--- src/rtl/clock24_pkg.sv ---
// Shared clock24 definitions: mode codes, button bit positions, blink mask decode.
// Used by the set controller, the counter datapath and the display driver.
// Pure definitions; no timing or flow control.
package clock24_pkg;

    typedef enum logic [1:0] {
        ST_NORMAL   = 2'd0,
        ST_SET_HOUR = 2'd1,
        ST_SET_MIN  = 2'd2,
        ST_SET_SEC  = 2'd3
    } state_t;

    localparam int BTN_MODE   = 0;
    localparam int BTN_SELECT = 1;
    localparam int BTN_UP     = 2;

    // Mask order is {hour, min, sec}; only the field being edited can blink.
    function automatic logic [2:0] blink_mask(input state_t st, input logic ph);
        case (st)
            ST_SET_HOUR: blink_mask = {ph, 2'b00};
            ST_SET_MIN:  blink_mask = {1'b0, ph, 1'b0};
            ST_SET_SEC:  blink_mask = {2'b00, ph};
            default:     blink_mask = 3'b000;
        endcase
    endfunction

endpackage

--- src/rtl/setctl_timeout.sv ---
// Inactivity counter for set mode: clears, counts 1 Hz ticks, flags expiry.
// expire is combinational from the count register and tick; the caller registers its effect.
// No backpressure; clear has priority over tick.
module setctl_timeout #(
    parameter int TIMEOUT = 30
) (
    input  logic CLK,
    input  logic RST,
    input  logic clr,
    input  logic tick,
    output logic expire
);

    localparam logic [7:0] LAST = 8'(TIMEOUT - 1);

    logic [7:0] cnt;

    always_ff @(posedge CLK) begin
        if (RST || clr) begin
            cnt <= 8'd0;
        end else if (tick) begin
            cnt <= cnt + 8'd1;
        end
    end

    assign expire = tick && (cnt == LAST);

endmodule

--- src/rtl/clock24_setctl.sv ---
// Time-setting controller: mode FSM, increment/clear pulses, blink mask, inactivity exit.
// Button to output latency is one cycle; every output is registered or a state decode.
// No backpressure; simultaneous buttons resolve MODE > SELECT > UP and losers are dropped.
module clock24_setctl
    import clock24_pkg::*;
#(
    parameter int TIMEOUT = 30
) (
    input  logic       CLK,
    input  logic       RST,
    input  logic       EN1HZ,
    input  logic [2:0] BTN,
    output logic       CNTEN,
    output logic       HOURINC,
    output logic       MININC,
    output logic       SECCLR,
    output logic [1:0] STATE,
    output logic [2:0] BLINK
);

    state_t state;
    state_t state_nxt;
    logic   phase;
    logic   phase_nxt;
    logic   hourinc_nxt;
    logic   mininc_nxt;
    logic   secclr_nxt;
    logic   to_clr;
    logic   to_tick;
    logic   to_expire;
    logic   in_set;

    assign in_set  = (state != ST_NORMAL);
    // Any button in set mode counts as activity, even one that loses arbitration.
    assign to_clr  = !in_set || (|BTN);
    assign to_tick = in_set && EN1HZ;

    setctl_timeout #(
        .TIMEOUT(TIMEOUT)
    ) u_timeout (
        .CLK   (CLK),
        .RST   (RST),
        .clr   (to_clr),
        .tick  (to_tick),
        .expire(to_expire)
    );

    always_comb begin
        state_nxt   = state;
        phase_nxt   = phase;
        hourinc_nxt = 1'b0;
        mininc_nxt  = 1'b0;
        secclr_nxt  = 1'b0;
        if (!in_set) begin
            phase_nxt = 1'b0;
            if (BTN[BTN_MODE]) begin
                state_nxt = ST_SET_HOUR;
            end
        end else if (BTN[BTN_MODE]) begin
            state_nxt = ST_NORMAL;
            phase_nxt = 1'b0;
        end else if (BTN[BTN_SELECT]) begin
            phase_nxt = 1'b0;
            case (state)
                ST_SET_HOUR: state_nxt = ST_SET_MIN;
                ST_SET_MIN:  state_nxt = ST_SET_SEC;
                default:     state_nxt = ST_SET_HOUR;
            endcase
        end else if (BTN[BTN_UP]) begin
            phase_nxt = 1'b0;
            case (state)
                ST_SET_HOUR: hourinc_nxt = 1'b1;
                ST_SET_MIN:  mininc_nxt  = 1'b1;
                default:     secclr_nxt  = 1'b1;
            endcase
        end else if (EN1HZ) begin
            // A coincident button already took the branches above, so expiry only fires when idle.
            if (to_expire) begin
                state_nxt = ST_NORMAL;
                phase_nxt = 1'b0;
            end else begin
                phase_nxt = ~phase;
            end
        end
    end

    always_ff @(posedge CLK) begin
        if (RST) begin
            state   <= ST_NORMAL;
            phase   <= 1'b0;
            HOURINC <= 1'b0;
            MININC  <= 1'b0;
            SECCLR  <= 1'b0;
            BLINK   <= 3'b000;
        end else begin
            state   <= state_nxt;
            phase   <= phase_nxt;
            HOURINC <= hourinc_nxt;
            MININC  <= mininc_nxt;
            SECCLR  <= secclr_nxt;
            BLINK   <= blink_mask(state_nxt, phase_nxt);
        end
    end

    assign STATE = state;
    assign CNTEN = (state == ST_NORMAL);

endmodule
--- config.mk ---
export PLATFORM = ihp-sg13g2
export DESIGN_NAME = clock24_setctl
export DESIGN_NICKNAME = d
export VERILOG_FILES = /design/src/rtl/clock24_pkg.sv /design/src/rtl/setctl_timeout.sv /design/src/rtl/clock24_setctl.sv
export SDC_FILE = /design/constraint.sdc
export NUM_CORES = 1
export LEC_CHECK = 0
export ABC_CLOCK_PERIOD_IN_PS = 2500
export BUFFER_PORTS_ARGS = -buffer_cell sg13g2_buf_1
export CORE_AREA = 20 20 83 86
export CTS_CLUSTER_SIZE = 4
export DETAILED_ROUTE_END_ITERATION = 10
export DIE_AREA = 0 0 103 106
export MAX_ROUTING_LAYER = Metal4
export PLACE_DENSITY = 0.67
export SLEW_MARGIN = 15
export SYNTH_ARGS = -nofsm -noshare
export SYNTH_HDL_FRONTEND = slang
export SYNTH_SLANG_ARGS = --single-unit
--- constraint.sdc ---
create_clock -name CLK -period 2.5 [get_ports CLK]
set_input_delay 0.375 -clock CLK [delete_from_list [all_inputs] [get_ports CLK]]
set_output_delay 0.375 -clock CLK [all_outputs]
set_load 0.1 [all_outputs]
After elaboration in Yosys (flattened, before gate mapping) --
Cells that the tools add are included.
Storage, ports and cells: word-level logic and storage cells 45, output and inout bits 9, bits in registers 17, input port bits 6
Cells by class: reduce and logical (&&, ||, !) cells 10, muxes and demuxes 18, bitwise operators 3, equal/unequal tests 6, add/sub/neg operators 1
Operators with widths (number):
- $mux W2 | 7
- $mux W1 | 9
- $pmux W3 S3 | 1
- $add A8 B1 Y8 const B | 1
- $eq A8 B5 Y1 const B | 1
- $eq A2 B2 Y1 const B | 3
- $reduce_or A5 Y1 | 1
- $eq A2 B1 Y1 const B | 2
- $pmux W2 S2 | 1
- $not A1 Y1 | 3
- $reduce_or A3 Y1 | 1
- $logic_and A1 B1 Y1 | 2
- $logic_not A2 Y1 | 1
- $logic_or A1 B1 Y1 | 2
- $reduce_bool A2 Y1 | 1
- $reduce_or A2 Y1 | 1
- $logic_not A1 Y1 | 1

Depth between registers and ports, before layout --
Gate-level depths: netlist (run 1).
depth in word-level cells 11, depth in mapped cells 5, mapped depth without buffers 5

Hierarchy --
A second synthesis (run 1) with hierarchy kept.
Second synthesis, totals: cells, all modules 96, area, all modules 1609.3 sq um
Modules (own cells, without submodules):
- clock24_setctl | cells each 52, instances 1, sequential area each 440.9 sq um, area each 852.7 sq um
- setctl_timeout | cells each 44, instances 1, sequential area each 391.9 sq um, area each 756.6 sq um

Worst setup path after synthesis (run 1) --
OpenSTA, ideal clock, no wires.
path kind register to register, from reg state[1] (netlist: STATE[1]), to reg BLINK[1], path buffers 0, data required time 2.381 ns, clock period less this slack 1.764 ns, cell stages (with the launch flop) 6, slack 0.736 ns, setup time 0.119 ns, data arrival time 1.645 ns, path through dfrbpq_1 -> nor2_1 -> nor2_1 -> nand2_1 -> nor2b_1 -> and4_1
On the way: longest elaborated chain between the ends 11, elaborated cells between the ends (all ways) 23, classes of those cells 5 x eq/ne; 15 x mux; 3 x reduce/logical
Ends and longest elaborated chain:
- from (decl) | RTL line clock24_setctl.sv:21 | state_t state;
- from (signal assigned) | RTL line clock24_setctl.sv:96 | state <= state_nxt;
- $reduce_bool A2 Y1 | RTL line clock24_setctl.sv:33 | assign in_set = (state != ST_NORMAL);
- $logic_and A1 B1 Y1 | RTL line clock24_setctl.sv:36 | assign to_tick = in_set && EN1HZ;
- $logic_and A1 B1 Y1 | RTL line setctl_timeout.sv:26 | assign expire = tick && (cnt == LAST);
- $mux W2 | RTL line clock24_setctl.sv:78 | if (to_expire) begin
- $mux W2 | RTL line clock24_setctl.sv:76 | end else if (EN1HZ) begin
- $mux W2 | RTL line clock24_setctl.sv:69 | end else if (BTN[BTN_UP]) begin
- $mux W2 | RTL line clock24_setctl.sv:62 | end else if (BTN[BTN_SELECT]) begin
- $mux W2 | RTL line clock24_setctl.sv:59 | end else if (BTN[BTN_MODE]) begin
- $mux W2 | RTL line clock24_setctl.sv:54 | if (!in_set) begin
- $eq A2 B2 Y1 or $eq A2 B1 Y1 (tied branches) | RTL line clock24_pkg.sv:19 | case (st)
- $pmux W3 S3 (*) | RTL line clock24_pkg.sv:19
- to (signal assigned) | RTL line clock24_setctl.sv:101 | BLINK <= blink_mask(state_nxt, phase_nxt);
- to (decl) | RTL line clock24_setctl.sv:18 | output logic [2:0] BLINK
Every way passes the cells marked *; elsewhere a longest branch is shown, timed or not. A chain may end at the register's enable or synchronous reset.

Final worst setup path (run 1) --
from reg state[0] (netlist: STATE[0]), to out CNTEN
On the way: longest elaborated chain between the ends 1
Ends and longest elaborated chain:
- $logic_not A2 Y1 | RTL line clock24_setctl.sv:106 | assign CNTEN = (state == ST_NORMAL);
- to (decl) | RTL line clock24_setctl.sv:13 | output logic CNTEN,
Every way passes these cells.

==> results of run 1 <==
## sequential cells by signal, summed over array words and instances (netlist names)
| register | cells |
|---|---|
| u_timeout.cnt | 8 |
| BLINK | 3 |
| STATE | 2 |
| HOURINC | 1 |
| MININC | 1 |
| SECCLR | 1 |
| phase | 1 |
## cell type report
type	count	area [um2]
clock buffers	5	45.36
clock inverters	3	16.33
fillers	230	2079
inverters	5	27.22
multi-input cells	54	540.7
flip-flops and latches	17	832.8
tie cells	17	123.4
repair buffers	15	108.9
## stage by stage
stage	instances	utilization (%)	setup WS (ns)	total power, W
floorplan	93	-	0.7364	0.0003976
global placement	108	43.27	1.139	0.0004046
detailed placement	108	43.27	1.087	0.0004050
CTS	116	44.90	1.175	0.0005096
global route	116	44.90	1.076	0.0005235
finish	116	44.90	1.184	0.0005032
## power by group
part           internal, W  switching, W
Clock            0.0000433     0.0000601
Sequential        0.000368    0.00000192
Combinational   0.00000635     0.0000233
## worst paths after layout
check	start	slack, ns	to	cells after the start
max	STATE[0]	1.18	CNTEN	2
min reg2reg	u_timeout.cnt[4]	0.33	u_timeout.cnt[4]	2
max reg2reg	STATE[0]	1.22	BLINK[1]	5
min	u_timeout.cnt[4]	0.33	u_timeout.cnt[4]	2
## cell families (layout without fill, tap and decap cells)
kind of cell	Yosys count	in the layout	share of synthesized area, %
AOI/OAI and AO/OA	3	3	2.320
xor gates and xnor gates	10	10	10.31
buffers and inverters	5	28	1.933
DFF	17	17	59.15
other	1	17	0.5155
and+or+nand+nor	41	41	25.77
## cells in the mapped netlist (all sizes together), types with 2 or more instances
cell type	n	area, um2
nand4	2	21.77
nor4	2	32.66
inv	5	27.22
xnor2	6	87.09
o21ai	2	18.14
nor3	4	36.29
xor2	4	58.06
dfrbpq	17	832.8
nor2b	4	36.29
nand3	3	27.22
nand2	7	50.80
nor2	16	119.8
## per-layer routing
| metal | vias up | GRT usage [%] | wire length [um] |
|---|---|---|---|
| Metal4 | 0 | 0 | 46 |
| Metal5 | - | - | 0 |
| Metal2 | 242 | 7.954 | 1072 |
| Metal3 | 8 | 5.201 | 986 |
| Metal1 | 323 | - | - |
## worst max-delay path, stage by stage, from the launching register on
cell and delay [ns]:
dfrbpq_1 0.24, nor2_1 0.14, buf_1 0.38
==> impl_metrics.json, run 1 <==
{
  "cp-start-kind": "flop",
  "vdd_drop_max_mv": 1.469,
  "synth_area_mm2": 0.001408,
  "power.density_mw_per_mm2": 296.9,
  "ys.flop_type": "dfrbpq_1",
  "vias_per_cell": 4.940,
  "tritoncts": "built",
  "fin_tns_setup_ns": 0,
  "synth.distinct_cells": 19,
  "drv_fanout": 0,
  "avgSynthCellArea_um2": 18.29,
  "crit_type": "flop to primary output",
  "cts_root_buffer": "buf_2",
  "fin_crit_ns": 1.316,
  "initial_utilization_pct": 37.31,
  "seq_area_frac_synth_pct": 59.15,
  "fmax_mhz": 760.1,
  "grt_use_total_pct": 4.480,
  "cp_max_fo": 7,
  "routedWlPerCell_um": 18.14,
  "cts_max_level": 2,
  "coreArea_mm2": 0.003774,
  "gp_congestion": 0.6530,
  "arrival_ns": 0.94,
  "placedInstanceArea_mm2": 0.001633,
  "holdWs_ns": 0.3298,
  "numPortBuffers": 14,
  "ys_warn_count": 1,
  "vias": 573,
  "final_cell_area_mm2": 0.001695,
  "grt_max_degree": 9,
  "insertion_delay_ns": 0.19,
  "drv_slew": 0,
  "drv_cap": 0,
  "cts-hold-fix-buffers": 0,
  "cts_buffers": 5,
  "slew_headroom_pct": 82.99,
  "chipHeight_um": 106,
  "diodes": 0,
  "first_pass_iters": 4,
  "grt_overflow": 0,
  "setup-violations-final": 0,
  "grt_pass1_wl_um": 3578,
  "cp_data_required_time_ns": 2.12,
  "fin_crit_sh_pct": 52.62,
  "hold_class": "flop to flop",
  "worstSetupEndpointType": "primary output",
  "hold_viol": 0,
  "rows": 16,
  "detail-route-antenna-nets": 0,
  "tap_cells": 0,
  "cts_setup_buffers": 0,
  "io_pins": 15,
  "cts_resized": 0,
  "drive_above_1_share_pct": 6.897,
  "p_leak_nw": 134.4,
  "outcome": "finished, final reports clean",
  "synthCells": 77,
  "clk_path_buf_depth": 2,
  "dieArea_mm2": 0.01092,
  "drtIter0Drc": 57,
  "routed_wl_um": 2104,
  "remaining_drc_errors": 0,
  "cts_sinks": 17,
  "area_delta_synth_final_pct": 20.36,
  "finish.net_count": 121,
  "final_cell_mix": "dfrbpq_1, tiehi, nor2_1, buf_1, inv_1",
  "ys_ff_latch": 17,
  "worstMarginPinSlew_ns": 0.4266,
  "rsz0062_at_grt": "no",
  "grt_pass1_vias": 604,
  "clk_pin_slew_ns": 0.06,
  "die_x_um": 103,
  "antenna_found_initial": 0,
  "fin_skew_ns": 0.009041,
  "dp_hpwl_um": 1700
}
(Power assumes the default switching activity.)
==> run 2: changes to the inputs <==
- ABC_AREA: default -> 1
- ABC_CLOCK_PERIOD_IN_PS: 2500 -> 1100
- PLACE_DENSITY: 0.67 -> 0.74
- clock period: 2.5 -> 1.1 ns (I/O delays scaled with it)
==> impl_metrics.json, run 2 <==
{
  "antenna_found_initial": 0,
  "yosysMostFrequentCell": "nor2_1",
  "drv_fanout": 0,
  "routedWlPerCell_um": 18.57,
  "avgSynthCellArea_um2": 15.10,
  "finish.net_count": 166,
  "vias": 810,
  "diodes": 0,
  "setup_ws_ns": 0.03644,
  "synth.distinct_cells": 20,
  "top_register": "u_timeout.cnt",
  "grt_overflow": 0,
  "grt_pass1_wl_um": 4658,
  "cp_data_required_time_ns": 1.18,
  "p_sw_w": 0.0002197,
  "setup-violations-final": 0,
  "layout_commonest_cell": "buf_1",
  "remaining_drc_errors": 0,
  "netlist_top_cells_area": "dfrbpq_1, nor2_1, nand2_1",
  "p_seq_share_pct": 70.7,
  "coreArea_mm2": 0.003774,
  "ys.flop_type": "dfrbpq_1",
  "clk_pin_slew_ns": 0.06,
  "dp_hpwl_um": 2148,
  "clk_path_buf_depth": 2,
  "synthCells": 103,
  "share_comb_of_total_power_pct": 8.9,
  "routed_wl_um": 2990,
  "cts_max_level": 2,
  "finalNonFillerCells": 161,
  "route.metal3.wl_um": 1136,
  "final_cell_mix": "buf_1, tiehi, nor2_1",
  "yosys.area.top_type": "dfrbpq_1",
  "area_delta_synth_final_pct": 30.57,
  "drtIter0Drc": 62,
  "netlist_top_cells_count": "nor2_1, dfrbpq_1, inv_1",
  "grt_use_total_pct": 5.631,
  "tap_cells": 0,
  "fin_skew_ns": 0.01147,
  "cpMostUsedCell": "nand2_1",
  "seq_area_frac_synth_pct": 53.56,
  "crit_chain": "inv_2, nor2_1, nand2_1, nor2_1, nand3_1, buf_1, nand2_1, nand2_1, nand2_1, and2_1",
  "synth_comb_area_leader": "simple AND/OR/NAND/NOR gates",
  "dp.cells": 136,
  "grt_pass1_vias": 771,
  "dieArea_mm2": 0.01092,
  "insertion_delay_ns": 0.20,
  "power.density_mw_per_mm2": 586.0,
  "ys_warn_count": 1,
  "fillCellCount": 227,
  "synth-simple-area-share_pct": 33.84,
  "highest_layer": "Metal4",
  "outcome": "finished, final reports clean",
  "post-synth-top-area-fraction_pct": 53.56,
  "synth_compound_area_share_pct": 4.667,
  "vias_per_cell": 5.031,
  "synthMuxAreaShare_pct": 0,
  "fin_util_pct": 53.80,
  "io_pins": 15,
  "cts_root_buffer": "buf_2",
  "p_leak_nw": 114.3,
  "cts-hold-fix-buffers": 0,
  "tritoncts": "built",
  "rsz0062_at_grt": "yes",
  "fin_crit_ns": 1.064,
  "cp-start-kind": "flop",
  "slew_headroom_pct": 91.40,
  "worst-path-buf-inv": 2,
  "drive_above_1_share_pct": 19.88,
  "hold_viol": 0,
  "intPower_w": 0.0009699,
  "rows": 16,
  "fin_tns_setup_ns": 0,
  "placedInstanceArea_mm2": 0.001836,
  "swShare_pct": 18.46,
  "crit_family": "simple AND/OR/NAND/NOR gates",
  "wl_metal4_um": 99,
  "hold_class": "input pin to flop",
  "chipHeight_um": 106,
  "grt_max_degree": 9,
  "cp_max_fo": 3,
  "drv_slew": 0,
  "crit_slowest_cell": "dfrbpq_2",
  "cts_buffers": 5,
  "synth_xor_area_share_pct": 1.867,
  "worstMarginPinSlew_ns": 0.2156,
  "cts_sinks": 17,
  "numPortBuffers": 14,
  "arrival_ns": 1.14,
  "die_x_um": 103,
  "gp_congestion": 0.5974,
  "vdd_drop_max_mv": 2.238,
  "fmax_mhz": 940.2,
  "detail-route-antenna-nets": 0,
  "power_frac_clock_pct": 20.4,
  "cpPeakStageDelay_ns": 0.21,
  "worstSetupEndpointType": "flop",
  "drt-metal2-wl_um": 1753,
  "ys_ff_latch": 17,
  "initial_utilization_pct": 41.20,
  "post-place-ws_ns": 0.04093,
  "first_pass_iters": 4,
  "largest_reg_flops": 8,
  "synth_area_mm2": 0.001555,
  "final_cell_area_mm2": 0.002030,
  "crit_type": "flop to flop",
  "fin_crit_sh_pct": 96.69,
  "drv_cap": 0
}
## run 2: changes by cell type in the layout (fill, tap and decap cells not counted), moves of 5 or more
cell	delta
a21oi_1	+6
buf_1	+10
inv_1	+7
nand2_1	+5
buf_2	+8
## run 2: routing by layer
| metal | GRT usage (%) | vias up |
|---|---|---|
| Metal5 | - | - |
| Metal4 | 0 | 0 |
| Metal3 | 5.332 | 21 |
| Metal2 | 11.68 | 352 |
| Metal1 | - | 437 |
## run 2: power by group through the flow
| stage | Clock, W | Combinational, W | Sequential, W |
|---|---|---|---|
| finish | 0.000243 | 0.000106 | 0.000841 |
| global route | 0.000287 | 0.000115 | 0.000838 |
| CTS | 0.000258 | 0.0000934 | 0.000841 |
| detailed placement | 0 | 0.0000929 | 0.000856 |
| global placement | 0 | 0.0000916 | 0.000856 |
| floorplan | 0 | 0.0000496 | 0.000875 |
## run 2: cells by family (layout without fill, tap and decap cells)
group | count (synthesis) | in the layout
buf+inv | 15 | 57
xor+xnor | 2 | 2
flops | 17 | 17
simple gates | 60 | 60
other cells | 1 | 17
compound gates | 8 | 8
## run 2: final timing paths
| check | start | endpoint | slack [ns] | cells after the start |
|---|---|---|---|---|
| worst max register to register | u_timeout.cnt[2] | BLINK[2] | 0.04 | 10 |
| worst max-delay path | u_timeout.cnt[2] | BLINK[2] | 0.04 | 10 |
| worst min register to register | STATE[0] | MININC | 0.27 | 1 |
| worst min-delay path | RST | STATE[0] | 0.15 | 2 |
## run 2: repair_timing
action                     CTS  global route
resized for setup            0             4
setup buffers                0            17
setup endpoints to repair    0             6
## run 2: final cells by class
cell class                      instances  area [um2]  share of cell area (%)
Clock buffer                            5       45.36                   2.234
Clock inverter                          3       16.33                  0.8043
Inverter                               15       90.72                   4.468
Multi-Input combinational cell         70       645.9                   31.81
Sequential cell                        17       840.1                   41.38
Tie cell                               17       123.4                   6.077
Timing Repair Buffer                   34       268.5                   13.23
## run 2: stage by stage
step	hold slack, ns	total power [W]
final	0.1459	0.001190
after global routing	0.1373	0.001239
after CTS	0.1360	0.001193
after detailed placement	0.2860	0.0009488
after global placement	0.2805	0.0009475
after floorplan	0.2208	0.0009244
==> run 3: changes to the inputs <==
- PLACE_DENSITY: 0.74 -> default
- PLACE_DENSITY_LB_ADDON: default -> 0.3
- SLEW_MARGIN: 15 -> 20
==> impl_metrics.json, run 3 (synthesis gave the netlist of run 2 again) <==
{
  "fin_crit_ns": 1.050,
  "rr_startpoint": "STATE[1]",
  "hold_viol": 0,
  "clk_pin_slew_ns": 0.06,
  "dp.cells": 136,
  "insertion_delay_ns": 0.19,
  "routedWlPerCell_um": 17.32,
  "die_x_um": 103,
  "drv_cap": 0,
  "drv_slew": 0,
  "area_delta_synth_final_pct": 28.70,
  "gp_congestion": 0.6028,
  "fmax_mhz": 952.0,
  "drv_fanout": 0,
  "coreArea_mm2": 0.003774,
  "cts_buffers": 5,
  "tap_cells": 0,
  "setup-violations-final": 0,
  "reg2reg_slack_ns": 0.05,
  "vias_per_cell": 4.840,
  "min_from": "RST",
  "slew_headroom_pct": 91.33,
  "numPortBuffers": 14,
  "drtIter0Drc": 45,
  "chipHeight_um": 106,
  "top_register": "u_timeout.cnt",
  "grt_max_degree": 9,
  "min_path_cells": 2,
  "dieArea_mm2": 0.01092,
  "grt_pass1_vias": 694,
  "grt_use_total_pct": 5.116,
  "power.density_mw_per_mm2": 588.6,
  "worstSetupStartpoint": "STATE[1]",
  "layout_commonest_cell": "buf_1",
  "antenna_found_initial": 0,
  "grt_pass1_wl_um": 4125,
  "vdd_drop_max_mv": 2.044,
  "holdWs_ns": 0.1362,
  "rsz0062_at_grt": "yes",
  "fin_crit_sh_pct": 95.49,
  "drive_above_1_share_pct": 22.44,
  "largest_reg_flops": 8,
  "diodes": 0,
  "worstSetupEndpointType": "flop",
  "io_pins": 15,
  "finish.net_count": 161,
  "initial_utilization_pct": 41.20,
  "crit_type": "flop to flop",
  "clk_path_buf_depth": 2,
  "rows": 16,
  "final_cell_area_mm2": 0.002001,
  "r2r_end": "u_timeout.cnt[5]",
  "placedInstanceArea_mm2": 0.001836,
  "tritoncts": "built",
  "cp_max_fo": 6,
  "final_cell_mix": "buf_1, tiehi, nor2_1, inv_1, buf_2",
  "cp-start-kind": "flop",
  "cts_root_buffer": "buf_2",
  "detail-route-antenna-nets": 0,
  "cts_sinks": 17,
  "finalNonFillerCells": 156,
  "grt_overflow": 0,
  "p_leak_nw": 113.2,
  "cp_data_required_time_ns": 1.18,
  "whs_endpoint": "STATE[1]",
  "fin_util_pct": 53.03,
  "arrival_ns": 1.13,
  "remaining_drc_errors": 0,
  "vias": 755,
  "first_pass_iters": 4,
  "worstMarginPinSlew_ns": 0.2174,
  "cts-hold-fix-buffers": 0,
  "outcome": "finished, final reports clean",
  "r2r_cells": 7,
  "routed_wl_um": 2702,
  "hold_class": "input pin to flop",
  "dp_hpwl_um": 2066,
  "fin_skew_ns": 0.009941,
  "cts_max_level": 2
}
[run 3: routing by layer]
| metal | global-route usage (%) | vias up | wire length [um] |
|---|---|---|---|
| Metal1 | - | 424 | - |
| Metal2 | 9.747 | 323 | 1573 |
| Metal3 | 5.464 | 8 | 1090 |
| Metal4 | 0 | 0 | 37 |
| Metal5 | - | - | 0 |
[run 3: how the worst max path moves through the flow]
stage / to / slack, ns / cells after the start
after global routing: BLINK[1] / -0.06 / 7
after global placement: BLINK[1] / 0.08 / 7
after floorplan: BLINK[0] / -0.24 / 7
final: u_timeout.cnt[5] / 0.05 / 7
after detailed placement: BLINK[0] / 0.06 / 7
after CTS: BLINK[0] / 0.03 / 7
[run 3: where the power goes]
part / internal (W) / switching (W) / total [W]
Combinational: 0.0000297 / 0.0000677 / 0.0000974
Sequential: 0.000840 / 0.00000446 / 0.000844
Clock: 0.0000983 / 0.000138 / 0.000237
Total: 0.000968 / 0.000210 / 0.00118
[run 3: layout make-up]
type,count,area [um2]
flip-flops and latches,17,840.1
multi-input cells,70,649.6
inverters,15,90.72
tie cells,17,123.4
fillers,242,1773
clock inverters,3,16.33
clock buffers,5,45.36
repair buffers,29,235.9
[run 3: repair_timing]
item | 4_1_cts | 5_1_grt
setup endpoints to repair | 0 | 6
setup buffers | 0 | 12
resized for setup | 0 | 7
[run 3: critical path, stage by stage, from the launching register on]
cell	delay (ns)
dfrbpq_2	0.23
nor2_2	0.07
nor3_2	0.17
nand2_2	0.11
nor3_2	0.14
buf_1	0.10
o21ai_1	0.06
nor2b_1	0.05
[run 3: metrics by stage]
step	power, W	worst slack, ns	TNS [ns]
6_report	0.001178	0.04961	0
5_1_grt	0.001221	-0.05696	-0.1639
4_1_cts	0.001181	0.02880	0
3_5_place_dp	0.0009491	0.05869	0
3_3_place_gp	0.0009480	0.07501	0
2_1_floorplan	0.0009244	-0.2372	-2.712
